--- src/rtl/check_result_uart_tx.sv ---
// check_result_uart_tx: on-chip pass/fail bookkeeping for self-test compare strobes.
// It keeps saturating pass/fail counters and the first failing expected/actual pair.
// On request it sends a 6-byte summary frame (HDR, PASS hi/lo, FAIL hi/lo, LF) over UART 8N1.
//
// Ports:
//   i_clk, i_reset            clock, synchronous active-high reset
//   i_clear                   synchronous clear of counters and first-fail capture
//   i_chk_valid               one compare this cycle of i_chk_expected vs i_chk_actual
//   i_report_req              start a summary frame (ignored while o_report_busy)
//   o_report_busy             frame in progress
//   o_pass_count/o_fail_count live saturating counts
//   o_first_fail_*            first captured failure since reset/clear
//   o_uart_tx                 serial output, idles high
module check_result_uart_tx #(
  parameter int unsigned WAIT            = 8,
  parameter bit          CLEAR_ON_REPORT = 1'b0
) (
  input  logic        i_clk,
  input  logic        i_reset,
  input  logic        i_clear,
  input  logic        i_chk_valid,
  input  logic [31:0] i_chk_expected,
  input  logic [31:0] i_chk_actual,
  input  logic        i_report_req,
  output logic        o_report_busy,
  output logic [15:0] o_pass_count,
  output logic [15:0] o_fail_count,
  output logic        o_first_fail_valid,
  output logic [31:0] o_first_fail_expected,
  output logic [31:0] o_first_fail_actual,
  output logic        o_uart_tx
);

  localparam int unsigned CntW = (WAIT > 1) ? $clog2(WAIT) : 1;

  typedef enum logic [1:0] {StIdle, StStart, StData, StStop} state_e;

  state_e          r_state, w_state_d;
  logic [CntW-1:0] r_cnt, w_cnt_d;
  logic [2:0]      r_bit_idx, w_bit_idx_d;
  logic [2:0]      r_byte_idx, w_byte_idx_d;
  logic [15:0]     r_pass, w_pass_d, r_fail, w_fail_d;
  logic [15:0]     r_snap_pass, w_snap_pass_d, r_snap_fail, w_snap_fail_d;
  logic            r_ffv, w_ffv_d;
  logic [31:0]     r_ffe, w_ffe_d, r_ffa, w_ffa_d;
  logic            r_tx, w_tx_d;
  logic            w_accept, w_clr, w_bit_end;
  logic [7:0]      w_byte;

  assign w_accept  = i_report_req && (r_state == StIdle);
  assign w_bit_end = (r_cnt == CntW'(WAIT - 1));

  // Live counters: clear is applied first so a same-cycle compare lands in the cleared regs.
  always_comb begin
    w_clr    = i_clear || (CLEAR_ON_REPORT && w_accept);
    w_pass_d = w_clr ? 16'd0 : r_pass;
    w_fail_d = w_clr ? 16'd0 : r_fail;
    w_ffv_d  = w_clr ? 1'b0 : r_ffv;
    w_ffe_d  = w_clr ? 32'd0 : r_ffe;
    w_ffa_d  = w_clr ? 32'd0 : r_ffa;
    if (i_chk_valid) begin
      if (i_chk_expected == i_chk_actual) begin
        if (w_pass_d != 16'hFFFF) w_pass_d = w_pass_d + 16'd1;
      end else begin
        if (w_fail_d != 16'hFFFF) w_fail_d = w_fail_d + 16'd1;
        if (!w_ffv_d) begin
          w_ffv_d = 1'b1;
          w_ffe_d = i_chk_expected;
          w_ffa_d = i_chk_actual;
        end
      end
    end
    // Snapshot uses pre-edge values so the frame reflects counts before this cycle's compare.
    w_snap_pass_d = w_accept ? r_pass : r_snap_pass;
    w_snap_fail_d = w_accept ? r_fail : r_snap_fail;
  end

  // Transmit sequencer: one START/DATA/STOP pass per byte, six bytes per frame.
  always_comb begin
    w_state_d    = r_state;
    w_cnt_d      = r_cnt + CntW'(1);
    w_bit_idx_d  = r_bit_idx;
    w_byte_idx_d = r_byte_idx;
    unique case (r_state)
      StIdle: begin
        w_cnt_d = '0;
        if (w_accept) begin
          w_state_d    = StStart;
          w_bit_idx_d  = 3'd0;
          w_byte_idx_d = 3'd0;
        end
      end
      StStart: begin
        if (w_bit_end) begin
          w_cnt_d     = '0;
          w_state_d   = StData;
          w_bit_idx_d = 3'd0;
        end
      end
      StData: begin
        if (w_bit_end) begin
          w_cnt_d = '0;
          if (r_bit_idx == 3'd7) w_state_d = StStop;
          else w_bit_idx_d = r_bit_idx + 3'd1;
        end
      end
      StStop: begin
        if (w_bit_end) begin
          w_cnt_d = '0;
          if (r_byte_idx < 3'd5) begin
            w_state_d    = StStart;
            w_byte_idx_d = r_byte_idx + 3'd1;
          end else begin
            w_state_d = StIdle;
          end
        end
      end
      default: w_state_d = StIdle;
    endcase
  end

  // Line level is computed from next-state values and registered so o_uart_tx is glitch-free.
  always_comb begin
    case (w_byte_idx_d)
      3'd0:    w_byte = (w_snap_fail_d == 16'd0) ? 8'h4F : 8'h58;
      3'd1:    w_byte = w_snap_pass_d[15:8];
      3'd2:    w_byte = w_snap_pass_d[7:0];
      3'd3:    w_byte = w_snap_fail_d[15:8];
      3'd4:    w_byte = w_snap_fail_d[7:0];
      default: w_byte = 8'h0A;
    endcase
    case (w_state_d)
      StStart: w_tx_d = 1'b0;
      StData:  w_tx_d = w_byte[w_bit_idx_d];
      default: w_tx_d = 1'b1;
    endcase
  end

  always_ff @(posedge i_clk) begin
    if (i_reset) begin
      r_state     <= StIdle;
      r_cnt       <= '0;
      r_bit_idx   <= 3'd0;
      r_byte_idx  <= 3'd0;
      r_pass      <= 16'd0;
      r_fail      <= 16'd0;
      r_snap_pass <= 16'd0;
      r_snap_fail <= 16'd0;
      r_ffv       <= 1'b0;
      r_ffe       <= 32'd0;
      r_ffa       <= 32'd0;
      r_tx        <= 1'b1;
    end else begin
      r_state     <= w_state_d;
      r_cnt       <= w_cnt_d;
      r_bit_idx   <= w_bit_idx_d;
      r_byte_idx  <= w_byte_idx_d;
      r_pass      <= w_pass_d;
      r_fail      <= w_fail_d;
      r_snap_pass <= w_snap_pass_d;
      r_snap_fail <= w_snap_fail_d;
      r_ffv       <= w_ffv_d;
      r_ffe       <= w_ffe_d;
      r_ffa       <= w_ffa_d;
      r_tx        <= w_tx_d;
    end
  end

  assign o_report_busy         = (r_state != StIdle);
  assign o_pass_count          = r_pass;
  assign o_fail_count          = r_fail;
  assign o_first_fail_valid    = r_ffv;
  assign o_first_fail_expected = r_ffe;
  assign o_first_fail_actual   = r_ffa;
  assign o_uart_tx             = r_tx;

endmodule
--- config.mk ---
export PLATFORM = asap7
export DESIGN_NAME = check_result_uart_tx
export DESIGN_NICKNAME = d
export VERILOG_FILES = /design/src/rtl/check_result_uart_tx.sv
export SDC_FILE = /design/constraint.sdc
export NUM_CORES = 1
export LEC_CHECK = 0
export BUFFER_PORTS_ARGS = -buffer_cell BUFx2_ASAP7_75t_R
export CAP_MARGIN = 20
export CELL_PAD_IN_SITES_DETAIL_PLACEMENT = 1
export CELL_PAD_IN_SITES_GLOBAL_PLACEMENT = 2
export CORE_UTILIZATION = 36
export CORNER = TC
export DETAILED_ROUTE_END_ITERATION = 7
export GPL_TIMING_DRIVEN = 0
export PLACE_DENSITY = 0.93
export SETUP_SLACK_MARGIN = 50.0
export SLEW_MARGIN = 40
export SYNTH_ARGS = -nofsm -noshare
export SYNTH_HDL_FRONTEND = slang
export SYNTH_SLANG_ARGS = --single-unit
--- constraint.sdc ---
# times in ps, capacitances in fF
create_clock -name i_clk -period 406 [get_ports i_clk]
set_clock_uncertainty 5 [all_clocks]
set_input_delay 20.3 -clock i_clk [delete_from_list [all_inputs] [get_ports i_clk]]
set_output_delay 20.3 -clock i_clk [all_outputs]
set_load 3 [all_outputs]
==> results.md, run 1 <==
- GRT Total Usage: 11.3%
- Combinational power share: 20.2%
- Antenna viol nets, final: 0
- Switching power share of the total: 27.3%
- Max VDD drop: 2.63 mV
- Cells after DPL: 1192
- Cells after synthesis: 896
- Maxcap violations: 0
- Synthesized area: 113 um2
- CTS buffer count: 17
- Synthesis-to-finish area growth: 35.9%
- Max Freq: 2640 MHz
- Part of the cycle the worst path needs: 93.4%
- Slowest stage delay, CP: 61 ps
- Clk sinks: 141
- GPL Wtd Cong: 0.581
- Synth top area cells: DFFHQNx1 37%, AOI21x1 7.7%, OR3x1 7.0%, NAND2x1 6.1%, XOR2x2 4.8%
- IO buf count: 166
- Htree depth: 4
- GRT Residual Overflow: 0
- Syn_area_per_cell: 0.126 um2
- Share of cells above drive strength 1: 48.7%
- Internal: 782 uW
- Required time of the critical path: 475 ps
- Top cell type's share of synthesized area: 36.5%
- First-pass GRT wire length: 5.40 mm
- Vias in the first global route: 9690
- CTS tree: done
- RSZ-0062 raised after global routing: yes
- DRC Markers: 0
- Core box area: 309 um2
- Final hold viol count: 0
- Ant diodes: 0
- Post-layout min period: 379 ps
- Via count: 9956
- Hold_ws: 6.19 ps
- Clock power share: 38.6%
- Largest net degree at the start of global routing: 17
- Pwr per Cell Area: 7040 mW/mm2
- Initial DRC Count: 191
- Crit-path cells: BUFx6f > OA21x2 > OR2x2 > OR5x1 > OR3x1 > OA211x2 > AO32x1 > NAND2x1 > AND4x2
- Flop pwr share: 41.2%
- Final Cell Area: 153 um2
- I/O pin count: 168
- Placed Area: 129 um2
- Post-DP HPWL: 2.38 mm
- Leakage: 0.147 uW
- Die W: 19.7 um
- FF+latch count, synth: 141
- Root buffer cell: BUFx4
- Die area: 387 um2
- Total Wirelength: 3.66 mm
- WL/cell: 2.50 um
- Synth cell types: 38
- Clock latency on the worst-skew pair: 85 ps
- Crit path DAT: 448 ps
- Critical-path top delay cell: DFFHQNx1
- Fin. max-slew vios: 0
- Synth Warn #: 1
- CP max FO: 10
- Final setup fails: 0
- Vias per inst: 6.80
- Die height: 19.7 um
- Layout Cells excl Fill: 1465
- Clk slew on worst S/H paths: 16 ps
- Most common cell after layout, fill and taps aside: BUFx2
- Std cell rows: 65
- Sequential fraction of the synthesis area: 36.5%
- Syn Nets: 965
- CP startpoint kind: flop
- Switching pwr: 294 uW
- Layout Nets: 1391
- CTS max path bufs: 2
- Critical path class: reg -> reg
- Yosys top cell by area: DFFHQNx1
- Initial Util: 36.4%
- Worst hold path type: in -> reg
- Setup TNS: 0 ps
- Worst Max-Slew Pin Slew: 79.6 ps
- Status: completed
- Slew Limit Headroom: 75.1%
- DRT Pass-1 Iters: 4
- Commonest cells after routing, fill and taps aside: 403 x BUFx2, 139 x DFFHQNx1, 111 x INVx1
- Critical Path End Type: flop
==> final timing paths <==
check / start / to / slack [ps] / cells past startpoint
setup / recovery: r_state[1] / o_uart_tx / 27 / 9
setup reg to reg: r_state[1] / o_uart_tx / 27 / 9
hold / removal: i_chk_expected[16] / o_first_fail_expected[16] / 6 / 6
hold reg to reg: o_first_fail_actual[1] / o_first_fail_actual[1] / 61 / 2
==> critical path: cells and delay by family (launching register included) <==
kind	cells	cell delay, ps
buf+inv	1	32
compound gates	3	95
simple gates	5	172
flops	1	61
==> cell type report <==
type                            instances  area, um2
Clock inverter                          7      0.569
Tap cell                              130       3.79
Clock buffer                           25       4.71
Multi-Input combinational cell        588       61.4
Buffer                                 56       6.01
Inverter                              111       4.86
Timing Repair Buffer                  407       30.4
Sequential cell                       141       41.1
Fill cell                            2195        156
==> cell families (layout without fill, tap and decap cells) <==
logic type,Yosys count,after routing,share of synthesized area [%]
flip-flops,141,141,36.5
AND/OR/NAND/NOR,372,372,30.7
buffers and inverters,167,606,9.37
XOR/XNOR,47,47,6.71
AO/OA/AOI/OAI,169,169,16.7
==> power groups by stage <==
stage / registers (uW) / clock network (uW) / logic (uW)
floorplan: 454 / 0 / 127
global placement: 455 / 0 / 174
detailed placement: 455 / 0 / 175
CTS: 443 / 415 / 209
global route: 443 / 429 / 225
finish: 443 / 415 / 217
==> synthesized netlist by cell type, drive strengths merged <==
cell,instances
AND2,53
AND3,23
AND4,18
AND5,6
AO21,46
AO221,2
AO32,2
AOI21,74
AOI211,3
AOI22,3
BUF,56
DFFHQN,141
INV,111
NAND2,78
NAND3,7
NOR2,51
NOR3,6
OA21,14
OA211,8
OA22,4
OA222,1
OA33,1
OAI21,10
OAI22,1
OR2,15
OR3,90
OR4,21
OR5,4
XNOR2,13
XOR2,34
==> registers in the layout (all words and copies together) (netlist names), 3 cells and up <==
register	cells
r_snap_pass	16
r_snap_fail	16
r_byte_idx	3
o_first_fail_expected	32
o_fail_count	16
o_pass_count	16
o_first_fail_actual	32
r_cnt	3
r_bit_idx	3
==> repair_timing <==
| action | CTS | global route |
|---|---|---|
| hold buffers | 203 | 0 |
| pin swaps | 11 | 20 |
| setup buffers | 10 | 28 |
| setup endpoints to repair | 12 | 13 |
| hold endpoints to repair | 76 | 0 |
| resized for setup | 8 | 7 |
==> metrics by stage <==
| step | total power (uW) | setup slack (ps) | util [%] |
|---|---|---|---|
| CTS | 1070 | 24.9 | 48.5 |
| global placement | 629 | 5.82 | 41.7 |
| global route | 1100 | 21.9 | 49.5 |
| finish | 1080 | 26.9 | 49.5 |
| floorplan | 581 | 39.0 | - |
| detailed placement | 630 | 5.87 | 41.7 |
==> routing by layer <==
metal | global-route usage, % | routed length, um
M4 | 4.59 | 365
M3 | 25.8 | 1960
M7 | 0 | 0
M2 | 21.8 | 1230
M6 | 0 | 2
M5 | 2.39 | 95
No activity file was read; power rests on OpenSTA's default activity.
==> inputs of run 2 (changes only) <==
--- a/config.mk
+++ b/config.mk
@@ -12,10 +12,11 @@
 export CORE_UTILIZATION = 36
 export CORNER = TC
 export DETAILED_ROUTE_END_ITERATION = 7
+export GPL_ROUTABILITY_DRIVEN = 1
 export GPL_TIMING_DRIVEN = 0
-export PLACE_DENSITY = 0.93
+export PLACE_DENSITY_LB_ADDON = 0.2
 export SETUP_SLACK_MARGIN = 50.0
-export SLEW_MARGIN = 40
+export SLEW_MARGIN = 10
 export SYNTH_ARGS = -nofsm -noshare
 export SYNTH_HDL_FRONTEND = slang
 export SYNTH_SLANG_ARGS = --single-unit
==> run 2 against run 1 <==
Compared with the run above:
- final cell count is 0.89% lower
- non-clock buffer count shrank 12
- sequential power about the same
- count of clock-buffer cells in the layout grew 4
- clock power grew 2%
- register-to-register slack got worse by 2 ps
- worst hold slack got worse by 0.56 ps
- flip-flop and latch count unchanged
- global-route usage down 0.82 points
- critical path depth is the same
- via count fell by 3.1%
- design area shrank 0.71%
- largest cell class unchanged
==> results.md, run 2 (synthesis results as in run 1) <==
- Worst Max-Slew Pin Slew: 76.2 ps (-3.42 ps)
- Filler instances: 2255 (+2.7%)
- Initial Util: 36.4% (unchanged)
- IO buf count: 166 (unchanged)
- I/O pin count: 168 (unchanged)
- Final setup fails: 0 (unchanged)
- Total power: 1070 uW (-0.15%)
- Leakage: 0.145 uW (-1.4%)
- Root buffer cell: BUFx4
- RSZ-0062 raised after global routing: yes
- WL/cell: 2.32 um (-7.0%)
- Status: completed
- Die area: 387 um2 (unchanged)
- Largest net degree at the start of global routing: 17 (unchanged)
- CTS buffer count: 17 (unchanged)
- GRT Total Usage: 10.5% (-0.82 points)
- CP startpoint kind: flop
- Post-layout min period: 381 ps (+2.44 ps)
- Total Wirelength: 3.37 mm (-7.8%)
- GPL Wtd Cong: 0.554 (-4.5%)
- Most common cell after layout, fill and taps aside: BUFx2
- Fin. max-slew vios: 0 (unchanged)
- First-pass GRT wire length: 4.99 mm (-7.6%)
- Setup TNS: 0 ps (unchanged)
- Worst hold path type: in -> reg
- DRT Pass-1 Iters: 4 (unchanged)
- Crit path DAT: 447 ps (about the same)
- Clk sinks: 141 (unchanged)
- Critical path class: reg -> reg
- Pwr per Cell Area: 7080 mW/mm2 (+0.56%)
- Max Freq: 2620 MHz (-0.64%)
- Synthesis-to-finish area growth: 34.9%
- Via count: 9644 (-3.1%)
- Share of cells above drive strength 1: 48.5% (-0.20 points)
- Std cell rows: 65 (unchanged)
- GRT Residual Overflow: 0 (unchanged)
- Initial DRC Count: 168 (-12%)
- Clk slew on worst S/H paths: 16 ps (about the same)
- Required time of the critical path: 471 ps (-4 ps)
- Vias in the first global route: 9501 (-2.0%)
- Slew Limit Headroom: 76.2% (+1.1 points)
- Util after Layout: 49.1% (-0.35 points)
- Die height: 19.7 um (unchanged)
- CP max FO: 7 (-3)
- Max VDD drop: 2.66 mV (+1.3%)
- Critical Path End Type: flop
- Antenna viol nets, final: 0 (unchanged)
- Maxcap violations: 0 (unchanged)
- DRC Markers: 0 (unchanged)
- CTS tree: done
- Ant diodes: 0 (unchanged)
- Die W: 19.7 um (unchanged)
- Htree depth: 4 (unchanged)
- Core box area: 309 um2 (unchanged)
- Post-DP HPWL: 2.48 mm (+4.5%)
- Clock latency on the worst-skew pair: 85 ps (about the same)
- Commonest cells after routing, fill and taps aside: 400 x BUFx2, 137 x DFFHQNx1, 111 x INVx1
- Final hold viol count: 0 (unchanged)
- Final setup margin: 24.5 ps (-2.44 ps)
- Setup WS pre-CTS: 6.73 ps (+0.862 ps)
- CTS max path bufs: 2 (unchanged)
- Vias per inst: 6.64 (-2.3%)
- Layout Nets: 1379 (-0.86%)
- Hold_ws: 5.63 ps (-0.564 ps)
- Part of the cycle the worst path needs: 94.0% (+0.60 points)
## run 2: cell count changes in the layout (fill, tap and decap cells not counted), moves of 2 or more
| cell | delta |
|---|---|
| BUFx10 | +5 |
| BUFx2 | -3 |
| BUFx3 | -3 |
| BUFx4f | -2 |
| BUFx6f | -4 |
| DFFHQNx1 | -2 |
| DFFHQNx2 | +2 |
| INVx3 | -3 |
| INVx5 | -2 |
## run 2: worst max-delay path, cell delays in order (launching register included)
cell and delay, ps:
DFFHQNx1 53, BUFx6f 25, OR5x2 70, OR3x1 38
OA21x2 23, OR4x1 38, OA211x2 38, AOI211x1 18
OR4x1 19, AND4x2 36
## run 2: area by class of cell
cell class / count / area (um2) / area share [%]
clock buffer: 29 / 5.21 / 3.43
clock inverter: 2 / 0.146 / 0.0961
timing repair buffer: 395 / 29.2 / 19.3
inverter: 111 / 4.86 / 3.20
sequential: 141 / 41.2 / 27.1
buffer: 56 / 5.96 / 3.93
multi-input combinational: 588 / 61.4 / 40.5
tap: 130 / 3.79 / 2.50
## run 2: what timing repair did
item                                   CTS  global route
resized for setup                       12             6
hold buffers                           199             0
setup endpoints to repair               15            12
endpoints found under the hold margin   78             0
setup buffers                           16            14
pin swaps                               13            14
cloned                                   0             0
## run 2: metal layers
layer | wire length [um] | vias to the layer above | global-route usage, %
M2 | 1340 | 5292 | 22.6
M6 | 0 | 0 | 0
M1 | - | 3792 | -
M7 | 0 | - | 0
M3 | 1650 | 433 | 21.6
M4 | 242 | 127 | 3.45
M5 | 139 | 0 | 3.42
## run 2: report_power, final
group          switching [uW]  internal [uW]  leakage [uW]  total, uW
sequential               9.28            434        0.0316        443
clock                     162            259       0.00774        422
combinational             106            103         0.106        209
total                     278            796         0.145       1070
## run 2: final timing paths
kind                        startpoint                   endpoint  slack, ps  cells after the start
min reg2reg  o_first_fail_expected[26]  o_first_fail_expected[26]         60                      2
min                 i_chk_expected[22]  o_first_fail_expected[22]          6                      6
max reg2reg                   r_cnt[0]                  o_uart_tx         25                      9
max                           r_cnt[0]                  o_uart_tx         25                      9
## run 2: through the flow
stage | instance area, um2 | instances
4_1_cts | 150 | 1438
5_1_grt | 152 | 1452
3_5_place_dp | 129 | 1192
6_report | 152 | 1452
3_3_place_gp | 129 | 1192
2_1_floorplan | 113 | 896
==> inputs of run 3 (changes only) <==
--- a/config.mk
+++ b/config.mk
@@ -14,6 +14,7 @@
 export DETAILED_ROUTE_END_ITERATION = 7
 export GPL_ROUTABILITY_DRIVEN = 1
 export GPL_TIMING_DRIVEN = 0
+export MAX_ROUTING_LAYER = M5
 export PLACE_DENSITY_LB_ADDON = 0.2
 export SETUP_SLACK_MARGIN = 50.0
 export SLEW_MARGIN = 10
==> run 3 against run 2 <==
Compared with the run above:
- sequential share of layout area did not move
- global-route usage rose by 3.1 points
- design area did not move
- utilization did not move
- combinational power about the same
- wire length down 0.36%
- total power about the same
- highest routed layer unchanged
==> results.md, run 3 (synthesis results as in run 1) <==
- Status: completed
- Setup TNS: 0 ps (unchanged)
- Std cell rows: 65 (unchanged)
- Final setup fails: 0 (unchanged)
- Clock power share: 39.3% (about the same)
- RSZ-0062 raised after global routing: yes
- CTS max path bufs: 2 (unchanged)
- Slew Limit Headroom: 75.6% (-0.55 points)
- CTS buffer count: 17 (unchanged)
- Worst Max-Slew Pin Slew: 78.0 ps (+1.77 ps)
- CP startpoint kind: flop
- Post-layout min period: 380 ps (-1.43 ps)
- Clk slew on worst S/H paths: 16 ps (about the same)
- Combinational power share: 19.5% (about the same)
- Min-Delay Endpoint: o_first_fail_actual[10]
- Layout Nets: 1379 (unchanged)
- Initial Util: 36.4% (unchanged)
- Crit-path cells: BUFx6f > OR5x2 > OR3x1 > OA21x2 > OR4x1 > OA211x2 > AOI211x1 > OR4x1 > AND4x2
- Hold depth: 6 (unchanged)
- Pwr per Cell Area: 7080 mW/mm2 (about the same)
- CTS tree: done
- Crit-path leading delay family: simple AND/OR/NAND/NOR gates
- IO buf count: 166 (unchanged)
- GRT Residual Overflow: 0 (unchanged)
- Maxcap violations: 0 (unchanged)
- Switching power share of the total: 25.9% (+0.062 points)
- HP Start: i_chk_actual[10]
- Worst path most repeated cell: OR4x1
- Clock latency on the worst-skew pair: 86 ps (about the same)
- First-pass GRT wire length: 4.99 mm (-0.12%)
- Part of the cycle the worst path needs: 93.6% (-0.35 points)
- Total Wirelength: 3.36 mm (-0.36%)
- Initial DRC Count: 150 (-11%)
- Flop pwr share: 41.2% (about the same)
- DRT Pass-1 Iters: 3 (-1)
- Share of cells above drive strength 1: 48.5% (unchanged)
- Synthesis-to-finish area growth: 34.9% (unchanged)
- Max Freq: 2630 MHz (+0.38%)
- Switching pwr: 279 uW (+0.32%)
- Root buffer cell: BUFx4
- Worst R2R Start: r_state[0]
- R2r endpoint: o_uart_tx
- Htree depth: 4 (unchanged)
- Die height: 19.7 um (unchanged)
- Max VDD drop: 2.68 mV (+0.53%)
- DRC Markers: 0 (unchanged)
- Fin. max-slew vios: 0 (unchanged)
- GPL Wtd Cong: 0.619 (+12%)
- Worst hold path type: in -> reg
- Critical path class: reg -> reg
- Crit path DAT: 450 ps (+3 ps)
- I/O pin count: 168 (unchanged)
- Core box area: 309 um2 (unchanged)
- Clk sinks: 141 (unchanged)
- Post-DP HPWL: 2.48 mm (unchanged)
- Vias in the first global route: 9483 (-0.19%)
- Commonest cells after routing, fill and taps aside: 400 x BUFx2, 137 x DFFHQNx1, 111 x INVx1
- Critical Path Source: r_state[0]
- Die W: 19.7 um (unchanged)
- Die area: 387 um2 (unchanged)
- Cells after DPL: 1192 (unchanged)
- Filler instances: 2252 (-0.13%)
- R2r worst-path depth: 9 (unchanged)
- Via count: 9548 (-1.0%)
- Antenna viol nets, final: 0 (unchanged)
- Most common cell after layout, fill and taps aside: BUFx2
- Worst reg2reg setup slack: 26 ps (about the same)
- Layout Cells excl Fill: 1452 (unchanged)
- Required time of the critical path: 476 ps (+4 ps)
- Internal: 796 uW (about the same)
- Vias per inst: 6.58 (-1.0%)
- Slowest stage delay, CP: 67 ps (-3 ps)
- Largest net degree at the start of global routing: 17 (unchanged)
- Critical Path End Type: flop
- WP buf/inv: 1 (unchanged)
- WL/cell: 2.31 um (-0.36%)
- GRT Total Usage: 13.7% (+3.1 points)
- CP max FO: 7 (unchanged)
- Leakage: 0.145 uW (unchanged)
- Final hold viol count: 0 (unchanged)
- Total power: 1080 uW (about the same)
- Critical-path top delay cell: OR5x2
- Ant diodes: 0 (unchanged)
[run 3: cell counts in the layout (fill, tap and decap cells not counted)]
No cell type changed its count.
[run 3: worst reg2reg max path, stage delays in order (launching register included)]
cell and delay (ps):
DFFHQNx1 59, BUFx6f 26, OR5x2 67, OR3x1 39
OA21x2 23, OR4x1 39, OA211x2 39, AOI211x1 18
OR4x1 19, AND4x2 36
[run 3: worst max-delay path by stage]
stage	end	depth (start not counted)
detailed placement	o_pass_count[15]	10
CTS	o_uart_tx	9
global route	o_uart_tx	10
global placement	o_pass_count[15]	10
finish	o_uart_tx	9
floorplan	o_uart_tx	8
[run 3: what timing repair did]
action	CTS	global route
hold buffers	199	0
setup buffers	16	14
gates resized for setup	12	6
hold endpoints to repair	78	0
pin swaps	13	14
endpoints found under the setup margin	15	11
[run 3: final cells by class]
class,count,area (um2),share of cell area (%)
Inverter,111,4.86,3.20
Buffer,56,5.96,3.93
Multi-Input combinational cell,588,61.4,40.5
Tap cell,130,3.79,2.50
Clock inverter,2,0.146,0.0961
Timing Repair Buffer,395,29.2,19.3
Sequential cell,141,41.2,27.1
Clock buffer,29,5.21,3.43
[run 3: layer usage]
layer / wire (um) / part of all wire [%] / track usage [%] / vias to the layer above
M7: 0 / 0 / - / -
M2: 1370 / 41 / 22.8 / 5236
M4: 203 / 6.0 / 3.20 / 129
M6: 0 / 0 / - / 0
M3: 1650 / 49 / 21.7 / 392
M1: - / - / - / 3791
M5: 135 / 4.0 / 3.36 / 0
[run 3: power by group through the flow]
stage               Sequential [uW]  Combinational (uW)  Clock (uW)
finish                          443                 209         423
global route                    443                 219         439
detailed placement              455                 175           0
CTS                             443                 209         427
global placement                455                 175           0
floorplan                       454                 127           0
[run 3: stage by stage]
| stage | utilization (%) | worst slack (ps) | hold slack [ps] | area (um2) |
|---|---|---|---|---|
| after floorplan | - | 39.0 | 24.8 | 113 |
| after global placement | 41.7 | 3.63 | 46.1 | 129 |
| after detailed placement | 41.7 | 6.66 | 46.5 | 129 |
| after CTS | 48.6 | 25.7 | 1.19 | 150 |
| after global routing | 49.1 | 17.6 | 0.569 | 152 |
| final | 49.1 | 25.9 | 5.13 | 152 |
